### config.mk
export PLATFORM = asap7
export DESIGN_NAME = alu_cmd_issuer_flat
export DESIGN_NICKNAME = d
export VERILOG_FILES = /design/src/rtl/alu_cmd_issuer_if.sv /design/src/rtl/alu_cmd_issuer.sv /design/src/flat_wrapper.sv
export SDC_FILE = /design/constraint.sdc
export NUM_CORES = 1
export LEC_CHECK = 0
export BUFFER_PORTS_ARGS = -buffer_cell BUFx2_ASAP7_75t_R
export CORE_ASPECT_RATIO = 1.75
export CORE_MARGIN = 0.75
export CORE_UTILIZATION = 63
export CORNER = BC
export DETAILED_ROUTE_END_ITERATION = 8
export PLACE_DENSITY_LB_ADDON = 0.25
export SYNTH_ARGS = -nofsm -noshare
export SYNTH_HDL_FRONTEND = slang
export SYNTH_SLANG_ARGS = --single-unit
### constraint.sdc
# times in ps, capacitances in fF
create_clock -name clk -period 350 [get_ports clk]
set_input_delay 70 -clock clk [delete_from_list [all_inputs] [get_ports clk]]
set_output_delay 70 -clock clk [all_outputs]
set_load 1 [all_outputs]
### src/rtl/alu_cmd_issuer_if.sv
// Command, ALU-drive and response signals of the ALU command issuer.
// The slave modport is the issuer's view; the master modport is the
// view of whatever surrounds it (command source, ALU and response sink).
interface alu_cmd_issuer_if #(
  parameter int DEPTH = 4,
  parameter int CNT_W = 8
);
  localparam int CNT_FW = $clog2(DEPTH) + 1;

  logic              cmd_valid;
  logic              cmd_ready;
  logic [3:0]        cmd_a;
  logic [3:0]        cmd_b;
  logic [2:0]        cmd_op;
  logic              cmd_mode;

  logic [3:0]        alu_a;
  logic [3:0]        alu_b;
  logic [2:0]        alu_op;
  logic              alu_mode;
  logic [3:0]        alu_result;
  logic              alu_overflow;

  logic              rsp_valid;
  logic              rsp_ready;
  logic [3:0]        rsp_result;
  logic              rsp_overflow;
  logic [2:0]        rsp_op;

  logic [CNT_FW-1:0] fifo_count;
  logic [CNT_W-1:0]  ovf_count;

  modport slave (
    input  cmd_valid, cmd_a, cmd_b, cmd_op, cmd_mode,
    input  alu_result, alu_overflow,
    input  rsp_ready,
    output cmd_ready,
    output alu_a, alu_b, alu_op, alu_mode,
    output rsp_valid, rsp_result, rsp_overflow, rsp_op,
    output fifo_count, ovf_count
  );

  modport master (
    output cmd_valid, cmd_a, cmd_b, cmd_op, cmd_mode,
    output alu_result, alu_overflow,
    output rsp_ready,
    input  cmd_ready,
    input  alu_a, alu_b, alu_op, alu_mode,
    input  rsp_valid, rsp_result, rsp_overflow, rsp_op,
    input  fifo_count, ovf_count
  );
endinterface

### src/rtl/alu_cmd_issuer.sv
// Command-side front end for a 4-bit combinational ALU. Commands are
// buffered in a FIFO, issued one at a time through registered drive
// ports, and each result/overflow pair is returned in command order
// over a registered valid/ready response, with a saturating count of
// captured overflows.
module alu_cmd_issuer #(
  parameter int DEPTH = 4,
  parameter int CNT_W = 8
) (
  input  logic              clk,
  input  logic              rst,
  alu_cmd_issuer_if.slave   bus
);
  localparam int PTR_W  = $clog2(DEPTH);
  localparam int CNT_FW = PTR_W + 1;
  localparam logic [CNT_FW-1:0] FULL    = CNT_FW'(DEPTH);
  localparam logic [CNT_W-1:0]  OVF_MAX = '1;

  typedef struct packed {
    logic [3:0] a;
    logic [3:0] b;
    logic [2:0] op;
    logic       mode;
  } cmd_t;

  typedef enum logic [1:0] {IDLE, DRIVE, RESP} state_t;

  cmd_t              mem_q [DEPTH];
  cmd_t              mem_d [DEPTH];
  logic [PTR_W-1:0]  wr_ptr_q, wr_ptr_d;
  logic [PTR_W-1:0]  rd_ptr_q, rd_ptr_d;
  logic [CNT_FW-1:0] count_q, count_d;
  state_t            state_q, state_d;
  cmd_t              alu_q, alu_d;
  logic              rsp_valid_q, rsp_valid_d;
  logic [3:0]        rsp_result_q, rsp_result_d;
  logic              rsp_overflow_q, rsp_overflow_d;
  logic [2:0]        rsp_op_q, rsp_op_d;
  logic [CNT_W-1:0]  ovf_q, ovf_d;

  logic push;
  logic pop;
  logic empty;

  assign bus.cmd_ready    = (count_q != FULL);
  assign empty            = (count_q == '0);
  assign push             = bus.cmd_valid && bus.cmd_ready;

  assign bus.alu_a        = alu_q.a;
  assign bus.alu_b        = alu_q.b;
  assign bus.alu_op       = alu_q.op;
  assign bus.alu_mode     = alu_q.mode;
  assign bus.rsp_valid    = rsp_valid_q;
  assign bus.rsp_result   = rsp_result_q;
  assign bus.rsp_overflow = rsp_overflow_q;
  assign bus.rsp_op       = rsp_op_q;
  assign bus.fifo_count   = count_q;
  assign bus.ovf_count    = ovf_q;

  // Issue sequencing: pop a command into the drive registers, give the ALU one cycle, capture, then hold until the consumer takes it.
  always_comb begin
    state_d        = state_q;
    pop            = 1'b0;
    alu_d          = alu_q;
    rsp_valid_d    = rsp_valid_q;
    rsp_result_d   = rsp_result_q;
    rsp_overflow_d = rsp_overflow_q;
    rsp_op_d       = rsp_op_q;
    ovf_d          = ovf_q;
    case (state_q)
      IDLE: begin
        if (!empty) begin
          pop     = 1'b1;
          alu_d   = mem_q[rd_ptr_q];
          state_d = DRIVE;
        end
      end
      DRIVE: begin
        rsp_result_d   = bus.alu_result;
        rsp_overflow_d = bus.alu_overflow;
        rsp_op_d       = alu_q.op;
        rsp_valid_d    = 1'b1;
        if (bus.alu_overflow && (ovf_q != OVF_MAX)) begin
          ovf_d = ovf_q + CNT_W'(1);
        end
        state_d = RESP;
      end
      RESP: begin
        if (rsp_valid_q && bus.rsp_ready) begin
          rsp_valid_d = 1'b0;
          if (!empty) begin
            pop     = 1'b1;
            alu_d   = mem_q[rd_ptr_q];
            state_d = DRIVE;
          end else begin
            state_d = IDLE;
          end
        end
      end
      default: state_d = IDLE;
    endcase
  end

  // FIFO bookkeeping: write on accepted command, advance read on issue, occupancy follows both.
  always_comb begin
    mem_d    = mem_q;
    wr_ptr_d = wr_ptr_q;
    rd_ptr_d = rd_ptr_q;
    count_d  = count_q;
    if (push) begin
      mem_d[wr_ptr_q] = '{a: bus.cmd_a, b: bus.cmd_b, op: bus.cmd_op, mode: bus.cmd_mode};
      wr_ptr_d        = wr_ptr_q + PTR_W'(1);
    end
    if (pop) begin
      rd_ptr_d = rd_ptr_q + PTR_W'(1);
    end
    if (push && !pop) begin
      count_d = count_q + CNT_FW'(1);
    end else if (!push && pop) begin
      count_d = count_q - CNT_FW'(1);
    end
  end

  // Command storage; contents are only meaningful between the pointers, so no reset.
  always_ff @(posedge clk) begin
    mem_q <= mem_d;
  end

  // Control and output registers with synchronous reset.
  always_ff @(posedge clk) begin
    if (rst) begin
      wr_ptr_q       <= '0;
      rd_ptr_q       <= '0;
      count_q        <= '0;
      state_q        <= IDLE;
      alu_q          <= '0;
      rsp_valid_q    <= 1'b0;
      rsp_result_q   <= '0;
      rsp_overflow_q <= 1'b0;
      rsp_op_q       <= '0;
      ovf_q          <= '0;
    end else begin
      wr_ptr_q       <= wr_ptr_d;
      rd_ptr_q       <= rd_ptr_d;
      count_q        <= count_d;
      state_q        <= state_d;
      alu_q          <= alu_d;
      rsp_valid_q    <= rsp_valid_d;
      rsp_result_q   <= rsp_result_d;
      rsp_overflow_q <= rsp_overflow_d;
      rsp_op_q       <= rsp_op_d;
      ovf_q          <= ovf_d;
    end
  end
endmodule

### src/flat_wrapper.sv
// flat-port wrapper written by rule: the top's interface ports become plain ports
module alu_cmd_issuer_flat 
#(
  parameter int DEPTH = 4,
  parameter int CNT_W = 8
)
  (clk, rst, bus_cmd_valid, bus_cmd_a, bus_cmd_b, bus_cmd_op, bus_cmd_mode, bus_alu_result, bus_alu_overflow, bus_rsp_ready, bus_cmd_ready, bus_alu_a, bus_alu_b, bus_alu_op, bus_alu_mode, bus_rsp_valid, bus_rsp_result, bus_rsp_overflow, bus_rsp_op, bus_fifo_count, bus_ovf_count);
  alu_cmd_issuer_if #(.DEPTH(DEPTH), .CNT_W(CNT_W)) bus_i ();
  input  logic clk;
  input  logic rst;
  input wire logic [$bits(bus_i.cmd_valid)-1:0] bus_cmd_valid;
  input wire logic [$bits(bus_i.cmd_a)-1:0] bus_cmd_a;
  input wire logic [$bits(bus_i.cmd_b)-1:0] bus_cmd_b;
  input wire logic [$bits(bus_i.cmd_op)-1:0] bus_cmd_op;
  input wire logic [$bits(bus_i.cmd_mode)-1:0] bus_cmd_mode;
  input wire logic [$bits(bus_i.alu_result)-1:0] bus_alu_result;
  input wire logic [$bits(bus_i.alu_overflow)-1:0] bus_alu_overflow;
  input wire logic [$bits(bus_i.rsp_ready)-1:0] bus_rsp_ready;
  output wire logic [$bits(bus_i.cmd_ready)-1:0] bus_cmd_ready;
  output wire logic [$bits(bus_i.alu_a)-1:0] bus_alu_a;
  output wire logic [$bits(bus_i.alu_b)-1:0] bus_alu_b;
  output wire logic [$bits(bus_i.alu_op)-1:0] bus_alu_op;
  output wire logic [$bits(bus_i.alu_mode)-1:0] bus_alu_mode;
  output wire logic [$bits(bus_i.rsp_valid)-1:0] bus_rsp_valid;
  output wire logic [$bits(bus_i.rsp_result)-1:0] bus_rsp_result;
  output wire logic [$bits(bus_i.rsp_overflow)-1:0] bus_rsp_overflow;
  output wire logic [$bits(bus_i.rsp_op)-1:0] bus_rsp_op;
  output wire logic [$bits(bus_i.fifo_count)-1:0] bus_fifo_count;
  output wire logic [$bits(bus_i.ovf_count)-1:0] bus_ovf_count;
  assign bus_i.cmd_valid = bus_cmd_valid;
  assign bus_i.cmd_a = bus_cmd_a;
  assign bus_i.cmd_b = bus_cmd_b;
  assign bus_i.cmd_op = bus_cmd_op;
  assign bus_i.cmd_mode = bus_cmd_mode;
  assign bus_i.alu_result = bus_alu_result;
  assign bus_i.alu_overflow = bus_alu_overflow;
  assign bus_i.rsp_ready = bus_rsp_ready;
  assign bus_cmd_ready = bus_i.cmd_ready;
  assign bus_alu_a = bus_i.alu_a;
  assign bus_alu_b = bus_i.alu_b;
  assign bus_alu_op = bus_i.alu_op;
  assign bus_alu_mode = bus_i.alu_mode;
  assign bus_rsp_valid = bus_i.rsp_valid;
  assign bus_rsp_result = bus_i.rsp_result;
  assign bus_rsp_overflow = bus_i.rsp_overflow;
  assign bus_rsp_op = bus_i.rsp_op;
  assign bus_fifo_count = bus_i.fifo_count;
  assign bus_ovf_count = bus_i.ovf_count;
  alu_cmd_issuer #(.DEPTH(DEPTH), .CNT_W(CNT_W)) u_core (.clk(clk), .rst(rst), .bus(bus_i));
endmodule
# Yosys cells after proc, flatten, opt, wreduce, memory -nomap -nowiden
# Cells that the tools add are included.
# classes
n_bitwise	2
mux	20
reduce_logical	17
order_cmp	3
n_addsub	5
n_eq_ne	6
# ops
op	n
2-to-1 mux 12 bit	5
bitwise mux 48 bit	1
binary-select mux 12 bit (select 2 bit)	1
demux 12 bit (select 2 bit)	1
case mux 12 bit (2 select lines)	1
adder 8 x 1 -> 8 bit (second input constant)	1
!= test 8 bit (second input constant)	1
AND reduction 2 bit	4
greater-or-equal comparator 3 bit (second input constant)	2
logical AND 1 bit	6
2-to-1 mux 3 bit	2
inverter 2 -> 3 bit	2
case mux 2 bit (3 select lines)	1
nonzero test 2 bit	3
adder 2 x 1 -> 2 bit (second input constant)	2
2-to-1 mux 1 bit	4
2-to-1 mux 2 bit	2
case mux 1 bit (2 select lines)	2
adder 3 x 1 -> 3 bit (second input constant)	1
zero test 3 bit	1
less-than comparator 3 x 1 -> 1 bit (second input constant)	1
!= test 3 bit (second input constant)	1
subtractor 3 x 1 -> 3 bit (second input constant)	1
equality test 2 x 1 -> 1 bit (second input constant)	1
other kinds (5)	6
# totals
reg_bits	86
output_inout_bits	33
inputBits	21

# Depth between registers and ports, before layout
# Gate-level depths: netlist of run 1.
# depth
depth_word	7
mapped_depth	8

# Worst setup path after synthesis of run 1
# No wires, ideal clock.
# synth_path
path_type	flip-flop to flip-flop
start	register u_core.ovf_q[1], in the netlist u_core.bus.ovf_count[1]
end	register u_core.ovf_q[5], in the netlist u_core.bus.ovf_count[5]
stages_incl_launch_ff	6
period_less_slack_ps	186.2
path_slack_ps	163.8
n_path_buf	0
arrival_time_ps	171.3
path_cell_list	DFFHQNx1 > OR4x1 > OR5x1 > AOI21x1 > XNOR2x1 > AND2x4
# synth_between
elab_chain_cells	3
elab_cells_between_ends	4
# synth_lines
element	line	text
start, declared	alu_cmd_issuer.sv:39	logic [CNT_W-1:0] ovf_q, ovf_d;
start signal, assigned	alu_cmd_issuer.sv:152	ovf_q <= ovf_d;
branches (longest 3 deep; another with adder 8 x 1 -> 8 bit)	n/a	
# Several ways; the timed one is not identified.
# A chain may end at the register's enable or synchronous reset.

# Worst setup path in the final report of run 1
# layout_path
start	register u_core.count_q[0], in the netlist u_core.bus.fifo_count[0]
end	register u_core.mem_q[5] in the netlist's numbering
# layout_between
elab_chain_cells	2
# layout_lines
element	line	text
start, declared	alu_cmd_issuer.sv:32	logic [CNT_FW-1:0] count_q, count_d;
start signal, assigned	alu_cmd_issuer.sv:145	count_q <= count_d;
!= test 3 bit	alu_cmd_issuer.sv:45	assign bus.cmd_ready = (count_q != FULL);
logical AND 1 bit	alu_cmd_issuer.sv:47	assign push = bus.cmd_valid && bus.cmd_ready;
end signal, assigned	alu_cmd_issuer.sv:126	mem_q <= mem_d;
end, declared	alu_cmd_issuer.sv:28	cmd_t mem_q [DEPTH];
# Every way passes these cells.

==> results of run 1 <==
==> layer usage <==
| layer | up-vias | wire (µm) | GRT usage |
|---|---|---|---|
| M7 | - | 0 | 0 |
| M2 | 1917 | 334 | 0.1816 |
| M1 | 1505 | - | - |
| M3 | 147 | 476 | 0.2102 |
| M4 | 41 | 54 | 0.03054 |
| M5 | 0 | 34 | 0.03744 |
| M6 | 0 | 0 | 0 |
==> state kept, by name (all words and copies together) (netlist names) <==
register / count
u_core.bus.rsp_result: 4
u_core.bus.alu_a: 4
u_core.bus.alu_b: 4
u_core.rd_ptr_q: 2
u_core.bus.rsp_op: 3
u_core.state_q: 2
u_core.bus.alu_op: 3
u_core.bus.rsp_valid: 1
u_core.bus.rsp_overflow: 1
u_core.bus.fifo_count: 3
u_core.wr_ptr_q: 2
u_core.bus.alu_mode: 1
u_core.mem_q: 48
u_core.bus.ovf_count: 8
==> layout make-up <==
cell class	instances	area, µm²	share of cell area
Tap cell	92	2.683	0.04351
Timing Repair Buffer	58	4.301	0.06976
Sequential cell	86	25.08	0.4067
Inverter	67	3.018	0.04895
Clock buffer	16	1.560	0.02530
Multi-Input combinational cell	255	25.02	0.4058
==> logic make-up (layout without fill, tap and decap cells) <==
| logic type | after synthesis | after routing | share of synthesized area |
|---|---|---|---|
| xor gates and xnor gates | 8 | 8 | 0.02318 |
| DFF | 86 | 86 | 0.4430 |
| buffers and inverters | 96 | 141 | 0.1151 |
| and+or+nand+nor | 136 | 136 | 0.2174 |
| AOI/OAI and AO/OA | 111 | 111 | 0.2014 |
==> per-stage QoR <==
step | total power, µW | setup slack (ps) | cell area [µm²] | instances
5_1_grt | 1619 | 117.8 | 61.66 | 574
2_1_floorplan | 1280 | 163.8 | 56.61 | 437
3_5_place_dp | 1366 | 105.1 | 60.10 | 558
4_1_cts | 1570 | 130.6 | 61.66 | 574
6_report | 1564 | 127.3 | 61.66 | 574
3_3_place_gp | 1355 | 109.1 | 60.10 | 558
==> power breakdown <==
part / total [µW] / switching (µW) / internal (µW) / leakage, µW
combinational: 623 / 279 / 345 / 0.0220
sequential: 727 / 107 / 619 / 0.0135
clock: 214 / 118 / 96.4 / 0.00112
==> critical path: stages (launching register included) <==
cell	delay, ps
DFFHQNx1	47
NAND2x2	18
OA21x2	28
AND3x1	81
NOR2x1	18
AO21x1	20
==> cell usage after synthesis <==
cell type  instances  area share
DFFHQNx1          86        0.44
INVx1             64       0.049
AO21x1            54       0.083
NOR2x1            52       0.080
OA211x2           45       0.093
NAND2x1           27       0.042
OR3x1             21       0.032
AND2x2            12       0.019
BUFx2             10       0.013
AND3x1             7       0.011
BUFx3              7       0.011
BUFx6f             6       0.015
XNOR2x2            6       0.017
BUFx12f            4       0.019
OA21x2             4      0.0072
OR2x2              4      0.0062
AND4x1             3      0.0054
AOI21x1            3      0.0062
OAI21x1            3      0.0062
BUFx4f             2      0.0041
INVx2              2      0.0021
OR4x1              2      0.0036
OR4x2              2      0.0041
OR5x1              2      0.0041
XNOR2x1            2      0.0062
AND2x4             1      0.0026
AND5x1             1      0.0021
AO221x1            1      0.0026
AOI211x1           1      0.0031
INVx5              1      0.0018
NAND2x2            1      0.0026
NOR3x1             1      0.0028
==> how the worst min path moves through the flow <==
stage,to,slack (ps),depth (start not counted),from
floorplan,u_core.bus.ovf_count[7],47,2,u_core.bus.ovf_count[7]
global placement,u_core.bus.ovf_count[7],48,2,u_core.bus.ovf_count[7]
detailed placement,u_core.bus.ovf_count[7],48,2,u_core.bus.ovf_count[7]
CTS,u_core.bus.ovf_count[4],35,2,rst
global route,u_core.bus.ovf_count[4],33,2,rst
finish,u_core.bus.ovf_count[4],37,2,rst
==> flow_summary_export.csv, run 1 <==
group,metric,value,unit
placement,gp_congestion,0.5611,
floorplanning,dieArea,121.6,µm²
run_status,status,"complete, no violations",
layout,nets,498,
timing,post-route-period-util,0.6364,
global_route,grt_pass1_vias,3546,
layout,fillers,481,
cts,cts_made_buffers,9,
timing,period_needed,222.7,ps
layout,finish.utilization,0.6965,
layout,final_cell_mix,"86 x DFFHQNx1, 64 x INVx1, 57 x BUFx2, 54 x AO21x1, 52 x NOR2x1",
yosys,syn_nets,458,
timing,worst_hold_slack,36.68,ps
global_route,grt_max_degree,35,
global_route,grt_usage,0.09508,
setup_path,rrSetupSlack,127,ps
setup_path,r2r_end,"u_core.mem_q[5]",
global_route,grt-ovfl-total,0,
yosys,yosysWarnings,1,
setup_path,cp-startpoint,"u_core.bus.fifo_count[0]",
setup_path,worstSetupEndpointType,"flop",
timing,setup_tns,0,ps
cts,cts_resized,0,
cts,post-cts-setup-buffer-count,0,
setup_path,regToRegStartpoint,"u_core.bus.fifo_count[0]",
setup_path,ff2ff_path_depth,5,
timing,worst_pin_slew,159.4,ps
yosys,yosysSeqAreaShare,0.4430,
floorplanning,fp.dieH,14.04,µm
cts,cts_tree,"done",
route,detail_route.vias_per_cell,6.289,
cts,clockRootBuffer,"BUFx4",
timing,setup_viol,0,
yosys,synth_cell_type_count,32,
timing,clock.fmax,4.490,GHz
cts,cts_hold_buf,0,
global_route,grt_pass1_wl,1.496,mm
route,routed_wl,899,µm
timing,slew_violations,0,
setup_path,cp-start-kind,"flop",
power,ir_worst_vdd,5500,µV
hold_path,hold_class,"primary input to flop",
setup_path,worstPathRequired,396,ps
power,powerDensity,25370,nW/µm²
cts,clkLatencyLatePin,48,ps
yosys,netlist_area,56.61,µm²
setup_path,crit_type,"flop to flop",
setup_path,endpoint,"u_core.mem_q[5]",
cts,clkTransAtPathRegs,18,ps
setup_path,cp.arrival,269,ps
cts,clock-sinks,86,
timing,finalHoldViolations,0,
floorplanning,io_pins,54,
route,vias,3610,
route,drt_iter0_drc,46,
floorplanning,rows,46,
floorplanning,initial_core_util,0.6395,
floorplanning,core-area,88.53,µm²
layout,layout_commonest_cell,"DFFHQNx1",
power,leakagePower,0.03668,µW
yosys,synth_cells,437,
route,drtAntennaViolNets,0,
placement,port_buffers,53,
cts,cts_htree_levels,3,
layout,diodes,0,
timing,slew-limit-headroom,0.5018,
timing,fin_skew,2.753,ps
route,first_pass_iters,3,
floorplanning,die_w,8.665,µm
layout,area_growth,8.911,%
route,routedWlPerCell,1.566,µm
cts,cts_buffer_depth,2,
run,maxCapViolations,0,
setup_path,crit_fanout,25,
placement,post-dp-hpwl,651.8,µm
route,drc,0,
layout,drive_above_1_share,0.3154,
yosys,ys_ff_latch,86,
yosys,syn_area_per_cell,0.1296,µm²
timing,rsz0062_at_grt,"false",
Note: power is estimated with default switching activity, not from simulation.
==> run 2, diff against run 1 <==
--- a/config.mk
+++ b/config.mk
@@ -8,7 +8,7 @@
 export BUFFER_PORTS_ARGS = -buffer_cell BUFx2_ASAP7_75t_R
 export CORE_ASPECT_RATIO = 1.75
 export CORE_MARGIN = 0.75
-export CORE_UTILIZATION = 63
+export CORE_UTILIZATION = 58
 export CORNER = BC
 export DETAILED_ROUTE_END_ITERATION = 8
 export PLACE_DENSITY_LB_ADDON = 0.25
==> constraint.sdc (replaced) <==
# times in ps, capacitances in fF
create_clock -name clk -period 210 [get_ports clk]
set_input_delay 42 -clock clk [delete_from_list [all_inputs] [get_ports clk]]
set_output_delay 42 -clock clk [all_outputs]
set_load 1 [all_outputs]
==> run 2 against run 1 <==
  * Die area increased by 7.4%
  * Non-clock buffer count increased by 11
  * Register-to-register slack got worse by 100 ps
  * Count of clock-buffer cells in the layout decreased by 1
  * Critical endpoint is now bus_cmd_ready
  * Largest power group unchanged
==> flow_summary_export.csv, run 2 (synthesis results as in run 1) <==
group,metric,value,unit
power,switching_power,851.5,µW
hold_path,holdCritStartpoint,"rst",
power,ir_worst_vdd,7484,µV
layout,finish.utilization,0.6584,
cts,cts_buffer_depth,2,
setup_path,worstPathRequired,168,ps
global_route,grt_pass1_wl,1.531,mm
setup_path,r2r_end,"u_core.mem_q[44]",
floorplanning,fp.dieH,14.57,µm
global_route,use_m4,0.02804,
layout,final_cell_mix,"86 x DFFHQNx1, 64 x INVx1, 54 x AO21x1, 54 x BUFx2, 52 x NOR2x1",
layout,area_growth,12.31,%
floorplanning,core-area,96.58,µm²
cts,cts_htree_levels,3,
hold_path,hold_class,"primary input to flop",
layout,design_area,63.58,µm²
cts,clockRootBuffer,"BUFx4",
setup_path,regToRegStartpoint,"u_core.bus.fifo_count[0]",
layout,multiInputGateArea,25.02,µm²
route,drc,0,
floorplanning,dieArea,130.7,µm²
placement,port_buffers,53,
cts,cts_tree,"done",
timing,slew-limit-headroom,0.7741,
timing,period_needed,184.1,ps
setup_path,slowest_delay,47,ps
cts,cts_resized,0,
placement,post_dp_cell_area,61.59,µm²
layout,ff_latch_area,25.08,µm²
timing,post-route-period-util,0.8766,
placement,post-dp-hpwl,656.2,µm
route,detail_route.vias_per_cell,6.163,
power,power.share.clock,0.161,
layout,diodes,0,
floorplanning,initial_core_util,0.5862,
route,routed-wl-m3,492,µm
global_route,grt_usage,0.09192,
global_route,grt_max_degree,31,
power,seqPwrFrac,0.440,
setup_path,endpoint,"bus_cmd_ready",
power,p_comb_frac,0.399,
global_route,busiest_layer,"M3",
route,vias,3630,
run,maxCapViolations,0,
timing,worst_pin_slew,72.28,ps
floorplanning,io_pins,54,
timing,finalHoldViolations,0,
layout,drive_above_1_share,0.3306,
power,switching_share,0.3145,
setup_path,rrSetupSlack,26,ps
placement,gp_congestion,0.5569,
power,internal_power,1856,µW
cts,clkLatencyLatePin,48,ps
setup_path,crit_cells,3,
route,first_pass_iters,4,
cts,cts_hold_buf,0,
timing,rsz0062_at_grt,"false",
setup_path,cp-startpoint,"u_core.bus.fifo_count[0]",
layout,layout_commonest_cell,"DFFHQNx1",
global_route,grt_pass1_vias,3604,
setup_path,crit_chain,"NAND2x2 -> OR2x2 -> BUFx2",
setup_path,path_buf_inv,1,
layout,fillers,556,
power,powerDensity,42590,nW/µm²
route,wl_m2,331,µm
route,routedWlPerCell,1.537,µm
timing,worst_hold_slack,6.871,ps
power,power,2708,µW
floorplanning,rows,48,
floorplanning,die_w,8.968,µm
setup_path,slowest_stage,"DFFHQNx1",
setup_path,cp-start-kind,"flop",
setup_path,worstSetupEndpointType,"output pin",
route,routed_wl,905,µm
cts,post-cts-setup-buffer-count,0,
power,leakagePower,0.03907,µW
setup_path,crit_fanout,4,
global_route,use_m2,0.1766,
timing,setup_viol,0,
cts,cts_made_buffers,9,
global_route,grt-ovfl-total,0,
timing,slew_violations,0,
cts,clock-sinks,86,
timing,clock.fmax,5.432,GHz
global_route,gr-usage-m3,0.2052,
cts,clkTransAtPathRegs,19,ps
layout,nets,509,
route,drtAntennaViolNets,0,
layout,top_register,"u_core.mem_q",
timing,fin_skew,2.806,ps
route,drt_iter0_drc,79,
setup_path,crit_type,"flop to output pin",
setup_path,cp.arrival,142,ps
setup_path,critPathTopFamily,"flip-flops",
run_status,status,"complete, no violations",
setup_path,ff2ff_path_depth,6,
route,dr_wl_m4,51,µm
layout,largest_reg_flops,48,
timing,setup_tns,0,ps
==> run 2: cell count changes in the layout (fill, tap and decap cells not counted) <==
cell and delta:
BUFx12 +3, BUFx2 -3, BUFx3 +4, BUFx4f -1, BUFx6f +7, INVx3 +1
==> run 2: per-layer routing <==
metal / share of wire / vias up
M1: - / 1528
M2: 0.37 / 1936
M3: 0.54 / 130
M4: 0.056 / 36
M5: 0.033 / 0
M6: 0 / 0
M7: 0 / -
==> run 2: worst min-delay path by stage <==
stage | end | slack [ps] | depth (start not counted)
2_1_floorplan | u_core.mem_q[10] | 46 | 1
5_1_grt | u_core.bus.ovf_count[7] | 5 | 2
3_3_place_gp | u_core.bus.ovf_count[7] | 49 | 2
4_1_cts | u_core.bus.ovf_count[4] | 6 | 2
6_report | u_core.bus.ovf_count[4] | 7 | 2
3_5_place_dp | u_core.mem_q[21] | 49 | 2
==> run 2: stage by stage <==
stage / setup WS (ps) / instances
global placement: 28.35 / 573
floorplan: 23.80 / 437
CTS: 25.09 / 589
finish: 25.91 / 589
global route: 20.44 / 589
detailed placement: 25.82 / 573
==> run 2: area by class of cell <==
cell class,instances,area share
clock buffers,15,0.03027
multi-input cells,255,0.3935
repair buffers,69,0.08920
flip-flops and latches,86,0.3944
clock inverters,1,0.001147
inverters,67,0.04747
well taps,96,0.04403
==> run 2: power by group through the flow <==
stage | clock (µW) | sequential, µW | combinational, µW
6_report | 437 | 1190 | 1080
5_1_grt | 458 | 1200 | 1140
2_1_floorplan | 0 | 1190 | 944
3_3_place_gp | 0 | 1220 | 1070
3_5_place_dp | 0 | 1220 | 1080
4_1_cts | 441 | 1190 | 1090
==> run 2: worst reg2reg max path, stage delays in order, from the launching register on <==
cell and delay, ps:
DFFHQNx1 47, NAND2x2 18, OA21x2 28, AND3x1 36, BUFx6f 25, NOR2x1 12
AO21x1 17
==> run 3, diff against run 2 <==
--- a/config.mk
+++ b/config.mk
@@ -6,7 +6,7 @@
 export NUM_CORES = 1
 export LEC_CHECK = 0
 export BUFFER_PORTS_ARGS = -buffer_cell BUFx2_ASAP7_75t_R
-export CORE_ASPECT_RATIO = 1.75
+export CORE_ASPECT_RATIO = 0.8
 export CORE_MARGIN = 0.75
 export CORE_UTILIZATION = 58
 export CORNER = BC
==> run 3 against run 2 <==
  * Power is 2.4% lower
  * Critical path type is now flop to flop
  * Final cell count is 5.6% lower
  * Combinational power hardly changed
  * Via count is 2.0% higher
  * Largest cell class unchanged
  * Register-to-register slack worse by 6 ps
  * First-iteration DRC count is 27% higher
  * Critical path depth is 2 higher
  * Sequential power hardly changed
  * Design area is 2.2% lower
  * Sequential share of layout area is 0.91 points higher
  * Clock skew is 0.091 ps higher
  * Non-clock buffer count stayed put
==> flow_summary_export.csv, run 3 (synthesis results as in run 1) <==
group,metric,value,unit
route,first_pass_iters,2,
timing,clock.fmax,5.265,GHz
setup_path,crit_type,"flop to flop",
layout,area_growth,9.786,%
global_route,use_m4,0.03414,
global_route,grt_usage,0.09021,
global_route,busiest_layer,"M2",
placement,post_dp_cell_area,60.59,µm²
layout,design_area,62.15,µm²
route,drt_iter0_drc,100,
cts,post-cts-setup-buffer-count,0,
cts,clkTransAtPathRegs,20,ps
route,routed_wl,931,µm
cts,clockRootBuffer,"BUFx4",
route,routed-wl-m3,445,µm
setup_path,worstPathRequired,249,ps
global_route,gr-usage-m3,0.1791,
timing,period_needed,189.9,ps
global_route,use_m2,0.1993,
global_route,grt-ovfl-total,0,
cts,cts_buffer_depth,2,
route,drc,0,
placement,gp_congestion,0.5823,
route,vias,3702,
cts,clkLatencyLatePin,48,ps
timing,setup_viol,0,
route,wl_m2,382,µm
cts,clock-sinks,86,
route,routedWlPerCell,1.674,µm
setup_path,cp.arrival,229,ps
cts,cts_resized,0,
floorplanning,initial_core_util,0.5948,
power,ir_worst_vdd,18350,µV
floorplanning,dieArea,129.7,µm²
power,leakagePower,0.03847,µW
global_route,grt_pass1_vias,3474,
run,maxCapViolations,0,
cts,cts_htree_levels,3,
setup_path,slowest_delay,65,ps
timing,slew_violations,0,
run_status,status,"complete, no violations",
setup_path,worstSetupEndpointType,"flop",
layout,largest_reg_flops,48,
timing,rsz0062_at_grt,"false",
setup_path,slowest_stage,"DFFHQNx1",
placement,port_buffers,53,
layout,drive_above_1_share,0.3293,
cts,cts_hold_buf,0,
floorplanning,rows,32,
timing,slew-limit-headroom,0.7952,
floorplanning,core-area,95.18,µm²
hold_path,hold_class,"primary input to flop",
setup_path,cp-start-kind,"flop",
timing,fin_skew,2.897,ps
layout,diodes,0,
placement,post-dp-hpwl,665.2,µm
floorplanning,io_pins,54,
timing,finalHoldViolations,0,
setup_path,crit_chain,"INVx5 -> OR5x1 -> AOI21x1 -> XNOR2x1 -> AND2x4",
layout,finish.utilization,0.6530,
route,dr_wl_m4,76,µm
floorplanning,fp.dieH,10.34,µm
timing,post-route-period-util,0.9045,
placement,dpl.cell_count,541,
power,powerDensity,42530,nW/µm²
layout,layout_commonest_cell,"DFFHQNx1",
global_route,grt_pass1_wl,1.529,mm
layout,top_register,"u_core.mem_q",
route,detail_route.vias_per_cell,6.658,
cts,cts_made_buffers,9,
route,drtAntennaViolNets,0,
layout,nets,509,
cts,cts_tree,"done",
timing,setup_tns,0,ps
setup_path,crit_fanout,8,
floorplanning,die_w,12.55,µm
global_route,grt_max_degree,26,
timing,worst_pin_slew,65.54,ps
layout,final_cell_mix,"86 x DFFHQNx1, 64 x INVx1, 54 x AO21x1, 54 x BUFx2, 52 x NOR2x1",
layout,stdcell_count,556,
-- run 3: per-stage QoR --
stage          hold slack (ps)  setup slack (ps)  total power [µW]
2_1_floorplan            45.58             23.80              2134
3_3_place_gp             49.19             23.21              2290
3_5_place_dp             48.95             19.10              2302
4_1_cts                  7.704             22.29              2653
5_1_grt                  5.788             15.37              2734
6_report                 8.736             20.06              2643
-- run 3: path summary, 6_finish.rpt --
path / startpoint / endpoint / slack [ps] / cells after the start
worst max-delay path: u_core.state_q[1] / u_core.bus.ovf_count[5] / 20 / 5
worst min-delay path: bus_cmd_b[2] / u_core.mem_q[6] / 9 / 2
worst max register to register: u_core.state_q[1] / u_core.bus.ovf_count[5] / 20 / 5
worst min register to register: u_core.bus.ovf_count[7] / u_core.bus.ovf_count[7] / 50 / 2
-- run 3: report_power, final --
part	leakage [µW]	switching, µW	internal (µW)
Sequential	0.0135	162	1030
Clock	0.00119	207	159
Combinational	0.0237	486	598
Total	0.0385	855	1790
-- run 3: area by class of cell --
| class | instances | area [µm²] |
|---|---|---|
| Fill cell | 501 | 33.02 |
| Multi-Input combinational cell | 255 | 25.02 |
| Clock buffer | 12 | 1.341 |
| Tap cell | 64 | 1.866 |
| Inverter | 67 | 3.018 |
| Sequential cell | 86 | 25.08 |
| Clock inverter | 3 | 0.2187 |
| Timing Repair Buffer | 69 | 5.613 |
-- run 3: critical path: cells and delay by family, from the launching register on --
family | cells | cell delay [ps]
AOI/OAI and AO/OA | 1 | 22
and+or+nand+nor | 2 | 61
buffers and inverters | 1 | 13
xor gates and xnor gates | 1 | 19
DFF | 1 | 65
-- run 3: layer usage --
layer / share of wire / vias up
M2: 0.41 / 1974
M4: 0.082 / 43
M7: 0 / -
M1: - / 1526
M5: 0.029 / 0
M6: 0 / 0
M3: 0.48 / 159
